This run uses the IHP SG13G2 PDK with a modified .lib file. The gates' delay, capacitance and power values were changed, so the results differ from those of the original IHP SG13G2. The other PDK files (.lef, .gds, wire RC) are unchanged.

$ cat config.mk
export PLATFORM = ihp-sg13g2
export DESIGN_NAME = fetch_ctrl
export DESIGN_NICKNAME = d
export VERILOG_FILES = /design/src/rtl/fetch_ctrl_pkg.sv /design/src/rtl/sat_counter.sv /design/src/rtl/fetch_ctrl.sv
export SDC_FILE = /design/constraint.sdc
export NUM_CORES = 1
export LEC_CHECK = 0
export ABC_CLOCK_PERIOD_IN_PS = 1100
export BUFFER_PORTS_ARGS = -buffer_cell sg13g2_buf_2
export CAP_MARGIN = 25
export CELL_PAD_IN_SITES_DETAIL_PLACEMENT = 0
export CELL_PAD_IN_SITES_GLOBAL_PLACEMENT = 1
export CORE_MARGIN = 20
export CORE_UTILIZATION = 41
export CTS_CLUSTER_DIAMETER = 60
export DETAILED_ROUTE_END_ITERATION = 8
export LIB_FILES = /design/modified/sg13g2_stdcell_typ_1p20V_25C.lib
export PLACE_DENSITY = 0.84
export SYNTH_ARGS = -nofsm -noshare
export SYNTH_HDL_FRONTEND = slang
export SYNTH_SLANG_ARGS = --single-unit
export TNS_END_PERCENT = 30
$ cat constraint.sdc
create_clock -name clk -period 1.1 [get_ports clk]
set_input_delay 0.055 -clock clk [delete_from_list [all_inputs] [get_ports clk]]
set_output_delay 0.055 -clock clk [all_outputs]
set_load 0.02 [all_outputs]
$ cat src/rtl/fetch_ctrl_pkg.sv
// fetch_ctrl_pkg: shared datapath width default and fetch controller state encodings
package fetch_ctrl_pkg;
  localparam int WIDTH_DEF = 32;
  localparam logic [1:0] S_RUN      = 2'd0;
  localparam logic [1:0] S_PEND     = 2'd1;
  localparam logic [1:0] S_REDIRECT = 2'd2;
  localparam logic [1:0] S_HALT     = 2'd3;
endpackage

$ cat src/rtl/sat_counter.sv
// sat_counter: saturating up-counter with synchronous clear and increment enable
module sat_counter #(
  parameter int W = 16
) (
  input  logic         clk,
  input  logic         clr,
  input  logic         inc,
  output logic [W-1:0] q
);
  always_ff @(posedge clk)
    if (clr) q <= '0;
    else if (inc && !(&q)) q <= q + 1'b1;
endmodule

$ cat src/rtl/fetch_ctrl.sv
// fetch_ctrl: IF-stage stall/redirect/halt controller with saturating stall and flush counters
module fetch_ctrl
  import fetch_ctrl_pkg::*;
#(
  parameter int WIDTH = WIDTH_DEF,
  parameter int CNT_W = 16
) (
  input  logic             clk,
  input  logic             rst,
  input  logic             load_use,
  input  logic             mem_busy,
  input  logic             br_taken,
  input  logic [WIDTH-3:0] br_target,
  input  logic             halt_req,
  input  logic             resume,
  output logic             if_stall,
  output logic             if_branch,
  output logic [WIDTH-3:0] if_branch_addr,
  output logic             flush_id,
  output logic             flush_ex,
  output logic             bubble_ex,
  output logic             halted,
  output logic [CNT_W-1:0] stall_cnt,
  output logic [CNT_W-1:0] flush_cnt
);
  logic [1:0]       state, state_nxt;
  logic [WIDTH-3:0] tgt;
  logic             redir;
  always_comb
    state_nxt = state == S_RUN      ? (br_taken ? (mem_busy ? S_PEND : S_REDIRECT)
                                                : (halt_req && !mem_busy ? S_HALT : S_RUN))
              : state == S_PEND     ? (mem_busy ? S_PEND : S_REDIRECT)
              : state == S_REDIRECT ? (halt_req ? S_HALT : S_RUN)
              :                       (resume ? S_RUN : S_HALT);
  // target is only captured from RUN so a pending redirect cannot be overwritten
  always_ff @(posedge clk)
    if (rst) begin
      state <= S_RUN;
      tgt   <= '0;
    end else begin
      state <= state_nxt;
      if (state == S_RUN && br_taken) tgt <= br_target;
    end
  assign redir          = state == S_REDIRECT;
  assign halted         = state == S_HALT;
  assign if_branch      = redir;
  assign if_branch_addr = redir ? tgt : '0;
  assign flush_id       = redir;
  assign flush_ex       = redir;
  // stall is suppressed in REDIRECT so IF never sees stall and branch together
  assign if_stall  = !redir && (halted || mem_busy || (load_use && !br_taken && state != S_PEND));
  assign bubble_ex = load_use && !mem_busy && !br_taken && state == S_RUN;
  sat_counter #(.W(CNT_W)) u_stall_cnt (
    .clk (clk),
    .clr (rst),
    .inc (if_stall),
    .q   (stall_cnt)
  );
  sat_counter #(.W(CNT_W)) u_flush_cnt (
    .clk (clk),
    .clr (rst),
    .inc (redir),
    .q   (flush_cnt)
  );
endmodule

$ cat ihp-sg13g2_excerpts/config.mk
# Some lines of ihp-sg13g2/config.mk
# A value set with ?= is a default, which the design's own settings replace.
export DONT_USE_CELLS += \
sg13g2_lgcp_1 \
sg13g2_sighold \
sg13g2_slgcp_1 \
sg13g2_dfrbp_2
export CORE_MARGIN ?= 17.5
export PLACE_DENSITY ?= 0.65
export MIN_ROUTING_LAYER    ?= Metal2
export MAX_ROUTING_LAYER    ?= Metal5
$ cat ihp-sg13g2_excerpts/tech.lef
# Some lines of ihp-sg13g2/lef/sg13g2_tech.lef
LAYER Metal1
  TYPE ROUTING ;
  DIRECTION HORIZONTAL ;
  PITCH 0.42 ;
  WIDTH 0.16 ;
END Metal1
LAYER Metal2
  TYPE ROUTING ;
  DIRECTION VERTICAL ;
  PITCH 0.48 ;
  WIDTH 0.20 ;
END Metal2
LAYER Metal3
  TYPE ROUTING ;
  DIRECTION HORIZONTAL ;
  PITCH 0.42 ;
  WIDTH 0.20 ;
END Metal3
LAYER Metal4
  TYPE ROUTING ;
  DIRECTION VERTICAL ;
  PITCH 0.48 ;
  WIDTH 0.20 ;
END Metal4
LAYER Metal5
  TYPE ROUTING ;
  DIRECTION HORIZONTAL ;
  PITCH 0.42 ;
  WIDTH 0.20 ;
END Metal5
# Some lines of ihp-sg13g2/lef/sg13g2_stdcell.lef
SITE CoreSite
  CLASS CORE ;
  SIZE 0.48 BY 3.78 ;
END CoreSite
$ cat ihp-sg13g2_excerpts/setRC.tcl
# Some lines of ihp-sg13g2/setRC.tcl
# Resistance in kohm and capacitance in pF, per um of wire. Final timing uses extracted values instead.
set_layer_rc -layer Metal2 -resistance 2.53519E-03 -capacitance 1.69121E-04
set_layer_rc -layer Metal3 -resistance 1.54329E-03 -capacitance 1.82832E-04
set_layer_rc -layer Metal4 -resistance 6.31424E-04 -capacitance 1.66454E-04
set_layer_rc -layer Metal5 -resistance 6.84051E-04 -capacitance 8.57431E-05
set_wire_rc -signal -resistance 2.07259E-03 -capacitance 1.73072E-04
set_wire_rc -clock -resistance 2.48603E-03 -capacitance 1.44812E-04
$ cat ihp-sg13g2_excerpts/modified/cells.lib
/* modified .lib (not the original values) */
/* An excerpt, not the whole library; the values are the modified ones that the flow read. It holds,
   for a selection of cell families, the type with the most instances after synthesis of the first
   run. Some cells of the worst setup path after layout of the first run are included. Some of that
   path's arcs have their delay table, with only the index points near the path's slews and loads.
   Further tables are examples, with their first few index points only. Other cells, attributes and
   tables are omitted. */
/* /design/modified/sg13g2_stdcell_typ_1p20V_25C.lib (modified) */
library (sg13g2_stdcell_typ_1p20V_25C) {
  delay_model : table_lookup;
  capacitive_load_unit (1,pf);
  leakage_power_unit : "1pW";
  time_unit : "1ns";
  voltage_unit : "1V";
  input_threshold_pct_fall : 50;
  input_threshold_pct_rise : 50;
  nom_voltage : 1.2;
  output_threshold_pct_fall : 50;
  output_threshold_pct_rise : 50;
  slew_lower_threshold_pct_fall : 20;
  slew_lower_threshold_pct_rise : 20;
  slew_upper_threshold_pct_fall : 80;
  slew_upper_threshold_pct_rise : 80;
  power_lut_template (POWER_7x7ds1) {
    variable_1 : input_transition_time;
    variable_2 : total_output_net_capacitance;
  }
  lu_table_template (TIMING_DELAY_7x7ds1) {
    variable_1 : input_net_transition;
    variable_2 : total_output_net_capacitance;
  }
  power_lut_template (passive_POWER_7x1ds1) {
    variable_1 : input_transition_time;
  }
  cell (sg13g2_a21oi_1) {
    area : 9.072;
    cell_leakage_power : 106.464;
    pin (Y) {
      direction : "output";
      function : "!((A1*A2)+B1)";
      timing () {
        related_pin : "A2";
        timing_sense : negative_unate;
        timing_type : combinational;
        cell_rise (TIMING_DELAY_7x7ds1) {
          index_1 ("0.0186, 0.0966, 0.174");
          index_2 ("0.001, 0.0234");
          values ( \
            "0.0318684, 0.108142", \
            "0.0482122, 0.127389", \
            "0.0580789, 0.143536" \
          );
        }
      }
      internal_power () {
        related_pin : "B1";
        rise_power (POWER_7x7ds1) {
          index_1 ("0.0186, 0.0966");
          index_2 ("0.001, 0.0234");
          values ( \
            "0.00189611, 0.00227442", \
            "0.00184585, 0.00206401" \
          );
        }
      }
    }
    pin (A1) {
      direction : "input";
      capacitance : 0.00295364;
    }
    pin (A2) {
      direction : "input";
      capacitance : 0.0029885;
    }
    pin (B1) {
      direction : "input";
      capacitance : 0.00282072;
    }
  }
  cell (sg13g2_and2_1) {
    area : 9.072;
    cell_leakage_power : 192.654;
    pin (X) {
      direction : "output";
      function : "(A*B)";
      timing () {
        related_pin : "A";
        timing_sense : positive_unate;
        timing_type : combinational;
        cell_rise (TIMING_DELAY_7x7ds1) {
          index_1 ("0.0186, 0.0966");
          index_2 ("0.001, 0.0234");
          values ( \
            "0.0430934, 0.0878033", \
            "0.0640167, 0.109359" \
          );
        }
      }
    }
    pin (A) {
      direction : "input";
      capacitance : 0.00226288;
    }
    pin (B) {
      direction : "input";
      capacitance : 0.00225715;
    }
  }
  cell (sg13g2_buf_1) {
    area : 7.2576;
    cell_leakage_power : 153.341;
    pin (X) {
      direction : "output";
      function : "A";
    }
    pin (A) {
      direction : "input";
      capacitance : 0.00221812;
    }
  }
  cell (sg13g2_dfrbpq_1) {
    area : 48.9888;
    cell_leakage_power : 684.091;
    pin (Q) {
      direction : "output";
      function : "IQ";
    }
    pin (CLK) {
      direction : "input";
      capacitance : 0.00304665;
      internal_power () {
        rise_power (passive_POWER_7x1ds1) {
          index_1 ("0.0186, 0.0966, 0.174");
          values ( \
            "0.0086165, 0.00831519, 0.00833578" \
          );
        }
      }
    }
    pin (D) {
      direction : "input";
      capacitance : 0.00156158;
    }
    pin (RESET_B) {
      direction : "input";
      capacitance : 0.00559533;
    }
    ff (IQ,IQN) {
      clear : "RESET_B'";
      clocked_on : "CLK";
      next_state : "D";
    }
  }
  cell (sg13g2_dfrbpq_2) {
    area : 50.8032;
    pin (Q) {
      direction : "output";
      function : "IQ";
      timing () {
        related_pin : "CLK";
        timing_sense : non_unate;
        timing_type : rising_edge;
        cell_fall (TIMING_DELAY_7x7ds1) {
          index_1 ("0.0186, 0.0966");
          index_2 ("0.001, 0.0468");
          values ( \
            "0.116757, 0.160418", \
            "0.143061, 0.186672" \
          );
        }
      }
    }
    pin (CLK) {
      direction : "input";
      capacitance : 0.00305697;
    }
    pin (D) {
      direction : "input";
      capacitance : 0.00156561;
    }
    pin (RESET_B) {
      direction : "input";
      capacitance : 0.00564379;
    }
    ff (IQ,IQN) {
      clear : "RESET_B'";
      clocked_on : "CLK";
      next_state : "D";
    }
  }
  cell (sg13g2_dlygate4sd3_1) {
    area : 16.3296;
    pin (X) {
      direction : "output";
      function : "A";
      timing () {
        related_pin : "A";
        timing_sense : positive_unate;
        timing_type : combinational;
        cell_fall (TIMING_DELAY_7x7ds1) {
          index_1 ("0.0186, 0.0966");
          index_2 ("0.001, 0.0234, 0.039");
          values ( \
            "0.376877, 0.458905, 0.500352", \
            "0.422179, 0.504182, 0.545087" \
          );
        }
      }
    }
    pin (A) {
      direction : "input";
      capacitance : 0.00147171;
    }
  }
  cell (sg13g2_inv_1) {
    area : 5.4432;
    cell_leakage_power : 115.296;
    pin (Y) {
      direction : "output";
      function : "!(A)";
      timing () {
        related_pin : "A";
        timing_sense : negative_unate;
        timing_type : combinational;
        cell_rise (TIMING_DELAY_7x7ds1) {
          index_1 ("0.0186, 0.0966, 0.174");
          index_2 ("0.001, 0.0234, 0.039");
          values ( \
            "0.0137783, 0.0568809, 0.0858518", \
            "0.0266884, 0.0853439, 0.115469", \
            "0.0331377, 0.10789, 0.141529" \
          );
        }
      }
    }
    pin (A) {
      direction : "input";
      capacitance : 0.00243733;
    }
  }
  cell (sg13g2_mux2_1) {
    area : 18.144;
    cell_leakage_power : 251.266;
    pin (X) {
      direction : "output";
      function : "(!S*A0)+(S*A1)";
      timing () {
        related_pin : "A0";
        timing_sense : positive_unate;
        timing_type : combinational;
        cell_rise (TIMING_DELAY_7x7ds1) {
          index_1 ("0.0186, 0.0966");
          index_2 ("0.001, 0.0234");
          values ( \
            "0.0451022, 0.0854183", \
            "0.0653764, 0.105882" \
          );
        }
      }
    }
    pin (A0) {
      direction : "input";
      capacitance : 0.00336447;
    }
    pin (A1) {
      direction : "input";
      capacitance : 0.00349038;
    }
    pin (S) {
      direction : "input";
      capacitance : 0.00611088;
    }
  }
  cell (sg13g2_nand2_1) {
    area : 7.2576;
    cell_leakage_power : 95.8698;
    pin (Y) {
      direction : "output";
      function : "!(A*B)";
      timing () {
        related_pin : "A";
        timing_sense : negative_unate;
        timing_type : combinational;
        cell_rise (TIMING_DELAY_7x7ds1) {
          index_1 ("0.0186, 0.0966");
          index_2 ("0.001, 0.0234, 0.039");
          values ( \
            "0.016357, 0.0625394, 0.0936691", \
            "0.031468, 0.0932494, 0.12549" \
          );
        }
      }
      internal_power () {
        related_pin : "B";
        rise_power (POWER_7x7ds1) {
          index_1 ("0.0186, 0.0966, 0.174");
          index_2 ("0.001, 0.0234");
          values ( \
            "0.000959075, 0.00103162", \
            "0.00088407, 0.000964685", \
            "0.00094127, 0.000934365" \
          );
        }
      }
    }
    pin (A) {
      direction : "input";
      capacitance : 0.00242418;
    }
    pin (B) {
      direction : "input";
      capacitance : 0.00250162;
    }
  }
  cell (sg13g2_nor2_1) {
    area : 7.2576;
    cell_leakage_power : 169.164;
    pin (Y) {
      direction : "output";
      function : "!(A+B)";
    }
    pin (A) {
      direction : "input";
      capacitance : 0.00294946;
    }
    pin (B) {
      direction : "input";
      capacitance : 0.00283149;
    }
  }
  cell (sg13g2_nor3_1) {
    area : 9.072;
    pin (Y) {
      direction : "output";
      function : "!(A+B+C)";
      timing () {
        related_pin : "A";
        timing_sense : negative_unate;
        timing_type : combinational;
        cell_rise (TIMING_DELAY_7x7ds1) {
          index_1 ("0.0186, 0.0966, 0.174");
          index_2 ("0.001, 0.0234, 0.039");
          values ( \
            "0.0783019, 0.281114, 0.420385", \
            "0.104387, 0.309044, 0.448751", \
            "0.120228, 0.331177, 0.471102" \
          );
        }
      }
    }
    pin (A) {
      direction : "input";
      capacitance : 0.00292065;
    }
    pin (B) {
      direction : "input";
      capacitance : 0.00293159;
    }
    pin (C) {
      direction : "input";
      capacitance : 0.0028118;
    }
  }
  cell (sg13g2_o21ai_1) {
    area : 9.072;
    cell_leakage_power : 169.698;
    pin (Y) {
      direction : "output";
      function : "!((A1+A2)*B1)";
      timing () {
        related_pin : "A1";
        timing_sense : negative_unate;
        timing_type : combinational;
        cell_rise (TIMING_DELAY_7x7ds1) {
          index_1 ("0.0186, 0.0966");
          index_2 ("0.001, 0.0234, 0.039");
          values ( \
            "0.0601573, 0.201264, 0.297886", \
            "0.0858135, 0.230429, 0.327305" \
          );
        }
      }
    }
    pin (A1) {
      direction : "input";
      capacitance : 0.00296696;
    }
    pin (A2) {
      direction : "input";
      capacitance : 0.00293973;
    }
    pin (B1) {
      direction : "input";
      capacitance : 0.00282447;
    }
  }
  cell (sg13g2_or2_1) {
    area : 9.072;
    cell_leakage_power : 196.47;
    pin (X) {
      direction : "output";
      function : "(A+B)";
      timing () {
        related_pin : "A";
        timing_sense : positive_unate;
        timing_type : combinational;
        cell_rise (TIMING_DELAY_7x7ds1) {
          index_1 ("0.0186, 0.0966");
          index_2 ("0.001, 0.0234, 0.039");
          values ( \
            "0.0366384, 0.0795216, 0.107753", \
            "0.0607948, 0.104018, 0.132284" \
          );
        }
      }
    }
    pin (A) {
      direction : "input";
      capacitance : 0.00303656;
    }
    pin (B) {
      direction : "input";
      capacitance : 0.00282546;
    }
  }
  cell (sg13g2_tiehi) {
    area : 7.2576;
    cell_leakage_power : 105.68;
    pin (L_HI) {
      direction : "output";
      function : "1";
    }
  }
  cell (sg13g2_xnor2_1) {
    area : 14.5152;
    cell_leakage_power : 294.098;
    pin (Y) {
      direction : "output";
      function : "!(A^B)";
      timing () {
        related_pin : "A";
        timing_sense : non_unate;
        timing_type : combinational;
        cell_rise (TIMING_DELAY_7x7ds1) {
          index_1 ("0.0186, 0.0966, 0.174");
          index_2 ("0.001, 0.0234");
          values ( \
            "0.0598357, 0.205057", \
            "0.0901316, 0.240441", \
            "0.108952, 0.271004" \
          );
        }
      }
    }
    pin (A) {
      direction : "input";
      capacitance : 0.00573423;
    }
    pin (B) {
      direction : "input";
      capacitance : 0.00519008;
    }
  }
}
# results with the modified .lib
**Cells and area after synthesis of the first run, for the excerpt's cell types**

Cells by type:

| library cell | number | area of all instances (um2) |
|---|---|---|
| nand2_1 | 73 | 529.8 |
| dfrbpq_1 | 64 | 3,135.3 |
| a21oi_1 | 49 | 444.5 |
| and2_1 | 41 | 372.0 |
| nor2_1 | 28 | 203.2 |
| buf_1 | 19 | 137.9 |
| nor3_1 | 16 | 145.2 |
| inv_1 | 9 | 49.0 |
| xnor2_1 | 8 | 116.1 |
| o21ai_1 | 4 | 36.3 |
| or2_1 | 3 | 27.2 |
| mux2_1 | 2 | 36.3 |
| tiehi | 1 | 7.3 |
| other types (18) | 56 | 680.4 |
| all cells | 373 | 5,920.3 |

**Slew, load and delay along the final worst setup path of the first run**

With extracted wires. A load is pins plus wire; the timer also models wire resistance, so a delay can differ from the table's value at that load.

- Path kind: reg2reg
- Launch clock arrival: 0.3377 ns

Arc by arc:

| library cell | arc | edge in and out | input wire delay (ns) | input slew (ns) | load (pF) | arc delay (ns) |
|---|---|---|---|---|---|---|
| dfrbpq_2 | CLK to Q | rise to fall | 0.0000 | 0.0318 | 0.0256 | 0.1443 |
| buf_1 | A to X | fall to fall | 0.0004 | 0.0362 | 0.0197 | 0.1116 |
| nor3_1 | A to Y | fall to rise | 0.0002 | 0.0728 | 0.0087 | 0.1670 |
| a22oi_1 | A2 to Y | rise to fall | 0.0000 | 0.1517 | 0.0029 | 0.0595 |
| dlygate4sd3_1 | A to X | fall to fall | 0.0000 | 0.0339 | 0.0075 | 0.4095 |
| a21oi_1 | A2 to Y | fall to rise | 0.0001 | 0.0518 | 0.0064 | 0.0573 |

- Data arrival time: 1.2877 ns
- Data required time: 1.3533 ns
- Path slack: 0.0656 ns

# results with the modified .lib
==> results of run 1 <==
[flip-flops by register name, summed over array words and instances, names as in the netlist]
name,count
tgt,30
u_stall_cnt.q,16
u_flush_cnt.q,16
state,2
[critical path: cells and delay by family (launching register included)]
family / cells / cell delay, ns
buffers and inverters: 2 / 0.52
and+or+nand+nor: 1 / 0.17
AOI/OAI and AO/OA: 2 / 0.12
DFF: 1 / 0.14
[layer usage]
layer | share of wire | vias to the layer above
Metal5 | 0 | -
Metal4 | 0.015 | 0
Metal3 | 0.40 | 39
Metal2 | 0.58 | 1351
Metal1 | - | 1691
[metrics by stage]
step / area [um2] / cells / util / setup WS [ns]
3_3_place_gp: 7390 / 550 / 0.526 / 0.151
3_5_place_dp: 7390 / 550 / 0.526 / 0.0959
2_1_floorplan: 6380 / 436 / - / 0.188
6_report: 8450 / 604 / 0.601 / 0.0656
4_1_cts: 8400 / 603 / 0.597 / 0.00754
5_1_grt: 8450 / 604 / 0.601 / 0.0125
[how the worst max path moves through the flow]
| stage | cells past startpoint | endpoint |
|---|---|---|
| CTS | 6 | if_stall |
| global placement | 5 | u_flush_cnt.q[12] |
| floorplan | 5 | u_flush_cnt.q[9] |
| global route | 6 | if_branch_addr[13] |
| detailed placement | 5 | u_stall_cnt.q[10] |
| finish | 5 | state[0] |
[layout make-up]
type / instances / share of cell area
clock buffers: 17 / 0.0464
inverters: 9 / 0.00644
multi-input cells: 278 / 0.303
flip-flops and latches: 64 / 0.371
tie cells: 64 / 0.0550
repair buffers: 172 / 0.218
[power by group]
group	internal [W]	switching, W	total (W)
registers	0.00255	0.0000382	0.00259
clock network	0.000601	0.000643	0.00125
logic	0.000142	0.000255	0.000397
total	0.00329	0.000936	0.00423
[cells by family (layout without fill, tap and decap cells)]
kind of cell | after synthesis | count (layout) | share of synthesized area
multiplexers | 2 | 2 | 0.00613
flip-flops | 64 | 64 | 0.530
buffers and inverters | 30 | 198 | 0.0380
AO/OA/AOI/OAI | 57 | 57 | 0.0904
AND/OR/NAND/NOR | 207 | 207 | 0.305
other | 1 | 64 | 0.00123
XOR/XNOR | 12 | 12 | 0.0294
[cell usage in the layout (no fill, tap or decap), types with 7 or more instances in the layout]
cell type and count:
buf_8 20, xnor2_1 8, buf_2 108, and2_1 41
nor3_1 16, a21oi_1 49, nor2b_1 7, nor2_1 28
tiehi 64, dfrbpq_1 62, dlygate4sd3_1 36, inv_1 8
nand3_1 9, nand2_1 73, buf_1 23
[what timing repair did]
action | CTS | global route
pin swaps | 1 | 1
endpoints found under the hold margin | 32 | 0
setup buffers | 0 | 1
setup endpoints to repair | 19 | 24
hold buffers | 36 | 0
gates resized for setup | 6 | 6
==> results.py, run 1 <==
metrics = {
    "status": {
        "status": "complete, but fails checks",
        "violations": "max-fanout violations",
    },
    "clocking": {
        "cts_tree": "done",
        "clk_pin_slew_ns": 0.03,
        "cts_sinks": 64,
        "clock_path_buffers": 2,
        "clk_latency_ns": 0.34,
        "cts.root.buffer_cell": "buf_4",
        "numCtsBuffers": 17,
        "cts_htree_levels": 4,
    },
    "grt": {
        "metal3_usage": 0.101,
        "grt.busiest_layer": "Metal2",
        "grt_max_degree": 17,
        "track_usage": 0.0700,
        "antenna_found_initial": 0,
        "grt_pass1_wl_um": 20500,
        "grt_overflow": 0,
        "grt_pass1_vias": 3203,
        "use_metal4": 0.000176,
        "grt_use_metal2": 0.190,
    },
    "placement": {
        "portBuffers": 104,
        "gp_congestion": 0.540,
        "hpwl_um": 10000,
    },
    "logic_synthesis": {
        "synth-seq-area-share": 0.530,
        "synth.distinct_cells": 31,
        "yosysTopAreaCell": "dfrbpq_1",
        "synth.top_cell.area_share": 0.530,
        "synth_area_leaders": "dfrbpq_1 53%, nand2_1 8.9%, a21oi_1 7.5%",
        "yosysWarnings": 1,
        "ys_ff_latch": 64,
        "syn_avg_cell_area_um2": 15.9,
        "syn-cell-area_mm2": 0.00592,
        "synth_common_cells": "73 x nand2_1, 64 x dfrbpq_1, 49 x a21oi_1",
        "synth_cells": 373,
        "ys.flop_type": "dfrbpq_1",
        "yosysMostFrequentCell": "nand2_1",
    },
    "drt": {
        "avgRoutedWirePerCell_um": 21.5,
        "drtIter0Drc": 138,
        "drc": 0,
        "antenna_left": 0,
        "viasPerCell": 5.10,
        "first_pass_iters": 4,
        "via_count": 3081,
        "metal3_length_um": 5250,
        "wl_metal4_um": 194,
        "totalWireLength_um": 13000,
        "wl_metal2_um": 7530,
    },
    "worst_setup_path": {
        "cp-end-kind": "register",
        "path_class": "register to register",
        "max_stage_delay_ns": 0.41,
        "worst_path_max_delay_cell": "dlygate4sd3_1",
        "cp-startpoint": "state[0]",
        "required_ns": 1.35,
        "rrSetupSlack_ns": 0.07,
        "critPathLaunchType": "register",
        "cp_data_arrival_time_ns": 1.29,
        "timing.rr.end": "state[0]",
        "timing.rr.start": "state[0]",
        "worstRegToRegCells": 5,
        "path_cells": "buf_1, nor3_1, a22oi_1, dlygate4sd3_1, a21oi_1",
        "crit_fanout": 6,
    },
    "timing": {
        "min_period_over_period": 0.940,
        "slew_headroom": 0.894,
        "setup_tns_ns": 0,
        "fin_crit_ns": 1.03,
        "drv_fanout": 1,
        "hold_viol_final": 0,
        "setup_violations": 0,
        "holdWs_ns": 0.0682,
        "finClkSkew_ns": 0.00512,
        "tightest_slew_ns": 0.267,
        "maxSlewViolCount": 0,
        "grt_setup_unrepaired": "false",
        "max_freq_mhz": 967,
    },
    "floorplanning": {
        "die_area_mm2": 0.0257,
        "io_pins": 105,
        "taps": 0,
        "coreArea_mm2": 0.0141,
        "die_h_um": 160,
        "rows": 31,
        "chipWidth_um": 160,
        "start_util": 0.421,
    },
    "power": {
        "p_per_area_mw_per_mm2": 501,
        "finalPower_w": 0.00423,
        "vdd_drop_max_v": 0.0120,
        "leakage_nw": 683,
    },
    "layout": {
        "multi_input_area_mm2": 0.00256,
        "n_fill_cell": 760,
        "area_growth_pct": 42.8,
        "layout-drive-gt1-share": 0.235,
        "nets": 643,
        "regArea_mm2": 0.00314,
        "num_antenna_cells": 0,
    },
    "hold_path": {
        "hp-start": "mem_busy",
        "min_path_type": "input port to register",
        "hold_depth": 5,
        "holdPathEnd": "state[0]",
    },
    "flow_run": {
        "max_cap_violations": 0,
    },
}
(Power assumes the default switching activity.)
==> inputs of run 2 (changes only) <==
--- a/config.mk
+++ b/config.mk
@@ -15,7 +15,7 @@
 export CTS_CLUSTER_DIAMETER = 60
 export DETAILED_ROUTE_END_ITERATION = 8
 export LIB_FILES = /design/modified/sg13g2_stdcell_typ_1p20V_25C.lib
-export PLACE_DENSITY = 0.84
+export PLACE_DENSITY_LB_ADDON = 0.1
 export SYNTH_ARGS = -nofsm -noshare
 export SYNTH_HDL_FRONTEND = slang
 export SYNTH_SLANG_ARGS = --single-unit
# results with the modified .lib
==> run 2 against run 1 <==
  * The flow still finishes with violations (max-fanout violations)
  * Clock power is essentially flat
  * Non-clock buffer count rose by 9
  * Core utilization increased by 0.61 points
  * Critical path depth rose by 1
  * Critical endpoint is now tgt[20]
  * Largest cell class unchanged
==> results.py, run 2 (same netlist as run 1, synthesis figures left out) <==
metrics = {
    "status": {
        "status": "complete, but fails checks",
        "violations": "max-fanout violations",
    },
    "timing": {
        "grt_setup_unrepaired": "true",
        "setup_violations": 0,
        "hold_viol_final": 0,
        "finClkSkew_ns": 0.00801,
        "min_period_over_period": 0.949,
        "drv_fanout": 1,
        "max_freq_mhz": 958,
        "maxSlewViolCount": 0,
        "slew_headroom": 0.890,
        "fin_crit_ns": 1.04,
        "tightest_slew_ns": 0.276,
    },
    "worst_setup_path": {
        "path_class": "register to register",
        "path_delay_family": "buffers and inverters",
        "cp_num_buf_inv": 2,
        "path_cells": "buf_1, nor2_1, and2_2, nand2_1, dlygate4sd3_1, a21oi_1",
        "cp_data_arrival_time_ns": 1.30,
        "worstRegToRegCells": 6,
        "required_ns": 1.36,
        "crit_cells": 6,
        "cp-end-kind": "register",
        "worst_path_max_delay_cell": "dlygate4sd3_1",
        "max_stage_delay_ns": 0.40,
        "critPathLaunchType": "register",
        "crit_fanout": 8,
    },
    "layout": {
        "num_antenna_cells": 0,
        "largest_registers": "tgt x30, u_flush_cnt.q x16, u_stall_cnt.q x16",
        "n_fill_cell": 776,
        "largest-register": "tgt",
        "final_common_cell": "buf_2",
        "layout-drive-gt1-share": 0.227,
        "multi_input_area_mm2": 0.00256,
        "area_growth_pct": 44.2,
        "nets": 652,
        "regArea_mm2": 0.00314,
        "final_cell_mix": "108 x buf_2, 73 x nand2_1, 64 x dfrbpq_1, 64 x tiehi, 49 x a21oi_1",
        "largest_reg_flops": 30,
        "final_cells": 613,
    },
    "grt": {
        "grt_max_degree": 17,
        "grt_pass1_wl_um": 20600,
        "grt_overflow": 0,
        "track_usage": 0.0705,
        "grt_pass1_vias": 3254,
        "antenna_found_initial": 0,
    },
    "power": {
        "leakage_nw": 666,
        "finalPower_w": 0.00425,
        "vdd_drop_max_v": 0.00669,
        "p_per_area_mw_per_mm2": 498,
    },
    "clocking": {
        "clk_pin_slew_ns": 0.03,
        "numCtsBuffers": 17,
        "clk_latency_ns": 0.35,
        "clock_path_buffers": 2,
        "cts_tree": "done",
        "cts_sinks": 64,
        "cts_htree_levels": 4,
        "cts.root.buffer_cell": "buf_4",
    },
    "placement": {
        "hpwl_um": 9880,
        "dp_cells": 550,
        "gp_congestion": 0.537,
        "portBuffers": 104,
    },
    "flow_run": {
        "max_cap_violations": 0,
    },
    "hold_path": {
        "hold_depth": 6,
        "min_path_type": "input port to register",
    },
    "floorplanning": {
        "coreArea_mm2": 0.0141,
        "start_util": 0.421,
        "taps": 0,
        "die_area_mm2": 0.0257,
        "die_h_um": 160,
        "io_pins": 105,
        "chipWidth_um": 160,
        "rows": 31,
    },
    "drt": {
        "drc": 0,
        "totalWireLength_um": 13000,
        "drtIter0Drc": 75,
        "first_pass_iters": 4,
        "antenna_left": 0,
        "viasPerCell": 4.92,
        "avgRoutedWirePerCell_um": 21.2,
        "via_count": 3013,
    },
}
[run 2: final timing paths]
check,from,end,slack (ns)
setup / recovery,state[1],tgt[20],0.06
setup reg to reg,state[1],tgt[20],0.06
hold / removal,load_use,u_stall_cnt.q[1],0.05
hold reg to reg,tgt[23],tgt[23],0.19
[run 2: metrics by stage]
stage | util | TNS (ns) | setup slack (ns) | cell area [um2] | hold WS, ns
floorplan | - | 0 | 0.188 | 6380 | 0.121
global placement | 0.524 | 0 | 0.140 | 7370 | 0.185
detailed placement | 0.524 | 0 | 0.116 | 7370 | 0.187
CTS | 0.604 | 0 | 0.0312 | 8490 | 0.0371
global route | 0.607 | -0.0249 | -0.0249 | 8540 | 0.0273
finish | 0.607 | 0 | 0.0556 | 8540 | 0.0486
[run 2: power breakdown]
group          switching (W)  internal (W)
Sequential         0.0000371       0.00255
Clock               0.000668      0.000602
Combinational       0.000249      0.000146
[run 2: worst reg2reg max path, stage by stage (launching register included)]
cell,delay [ns]
dfrbpq_1,0.16
buf_1,0.11
nor2_1,0.09
and2_2,0.11
nand2_1,0.05
dlygate4sd3_1,0.40
a21oi_1,0.04
[run 2: timing repair]
action                                  4_1_cts  5_1_grt
hold buffers                                 42        0
setup buffers                                 1        3
endpoints found under the setup margin       17       30
hold endpoints to repair                     34        0
resized for setup                             5        6
pin swaps                                     1        4
[run 2: layout make-up]
| type | instances | share of cell area |
|---|---|---|
| Clock buffer | 17 | 0.0459 |
| Inverter | 9 | 0.00638 |
| Multi-Input combinational cell | 278 | 0.300 |
| Sequential cell | 64 | 0.367 |
| Tie cell | 64 | 0.0544 |
| Timing Repair Buffer | 181 | 0.226 |
[run 2: routing by layer]
| metal | global-route usage | wire, um |
|---|---|---|
| Metal2 | 0.182 | 7270 |
| Metal3 | 0.108 | 5720 |
| Metal5 | 0 | 0 |
| Metal4 | 0 | 24 |
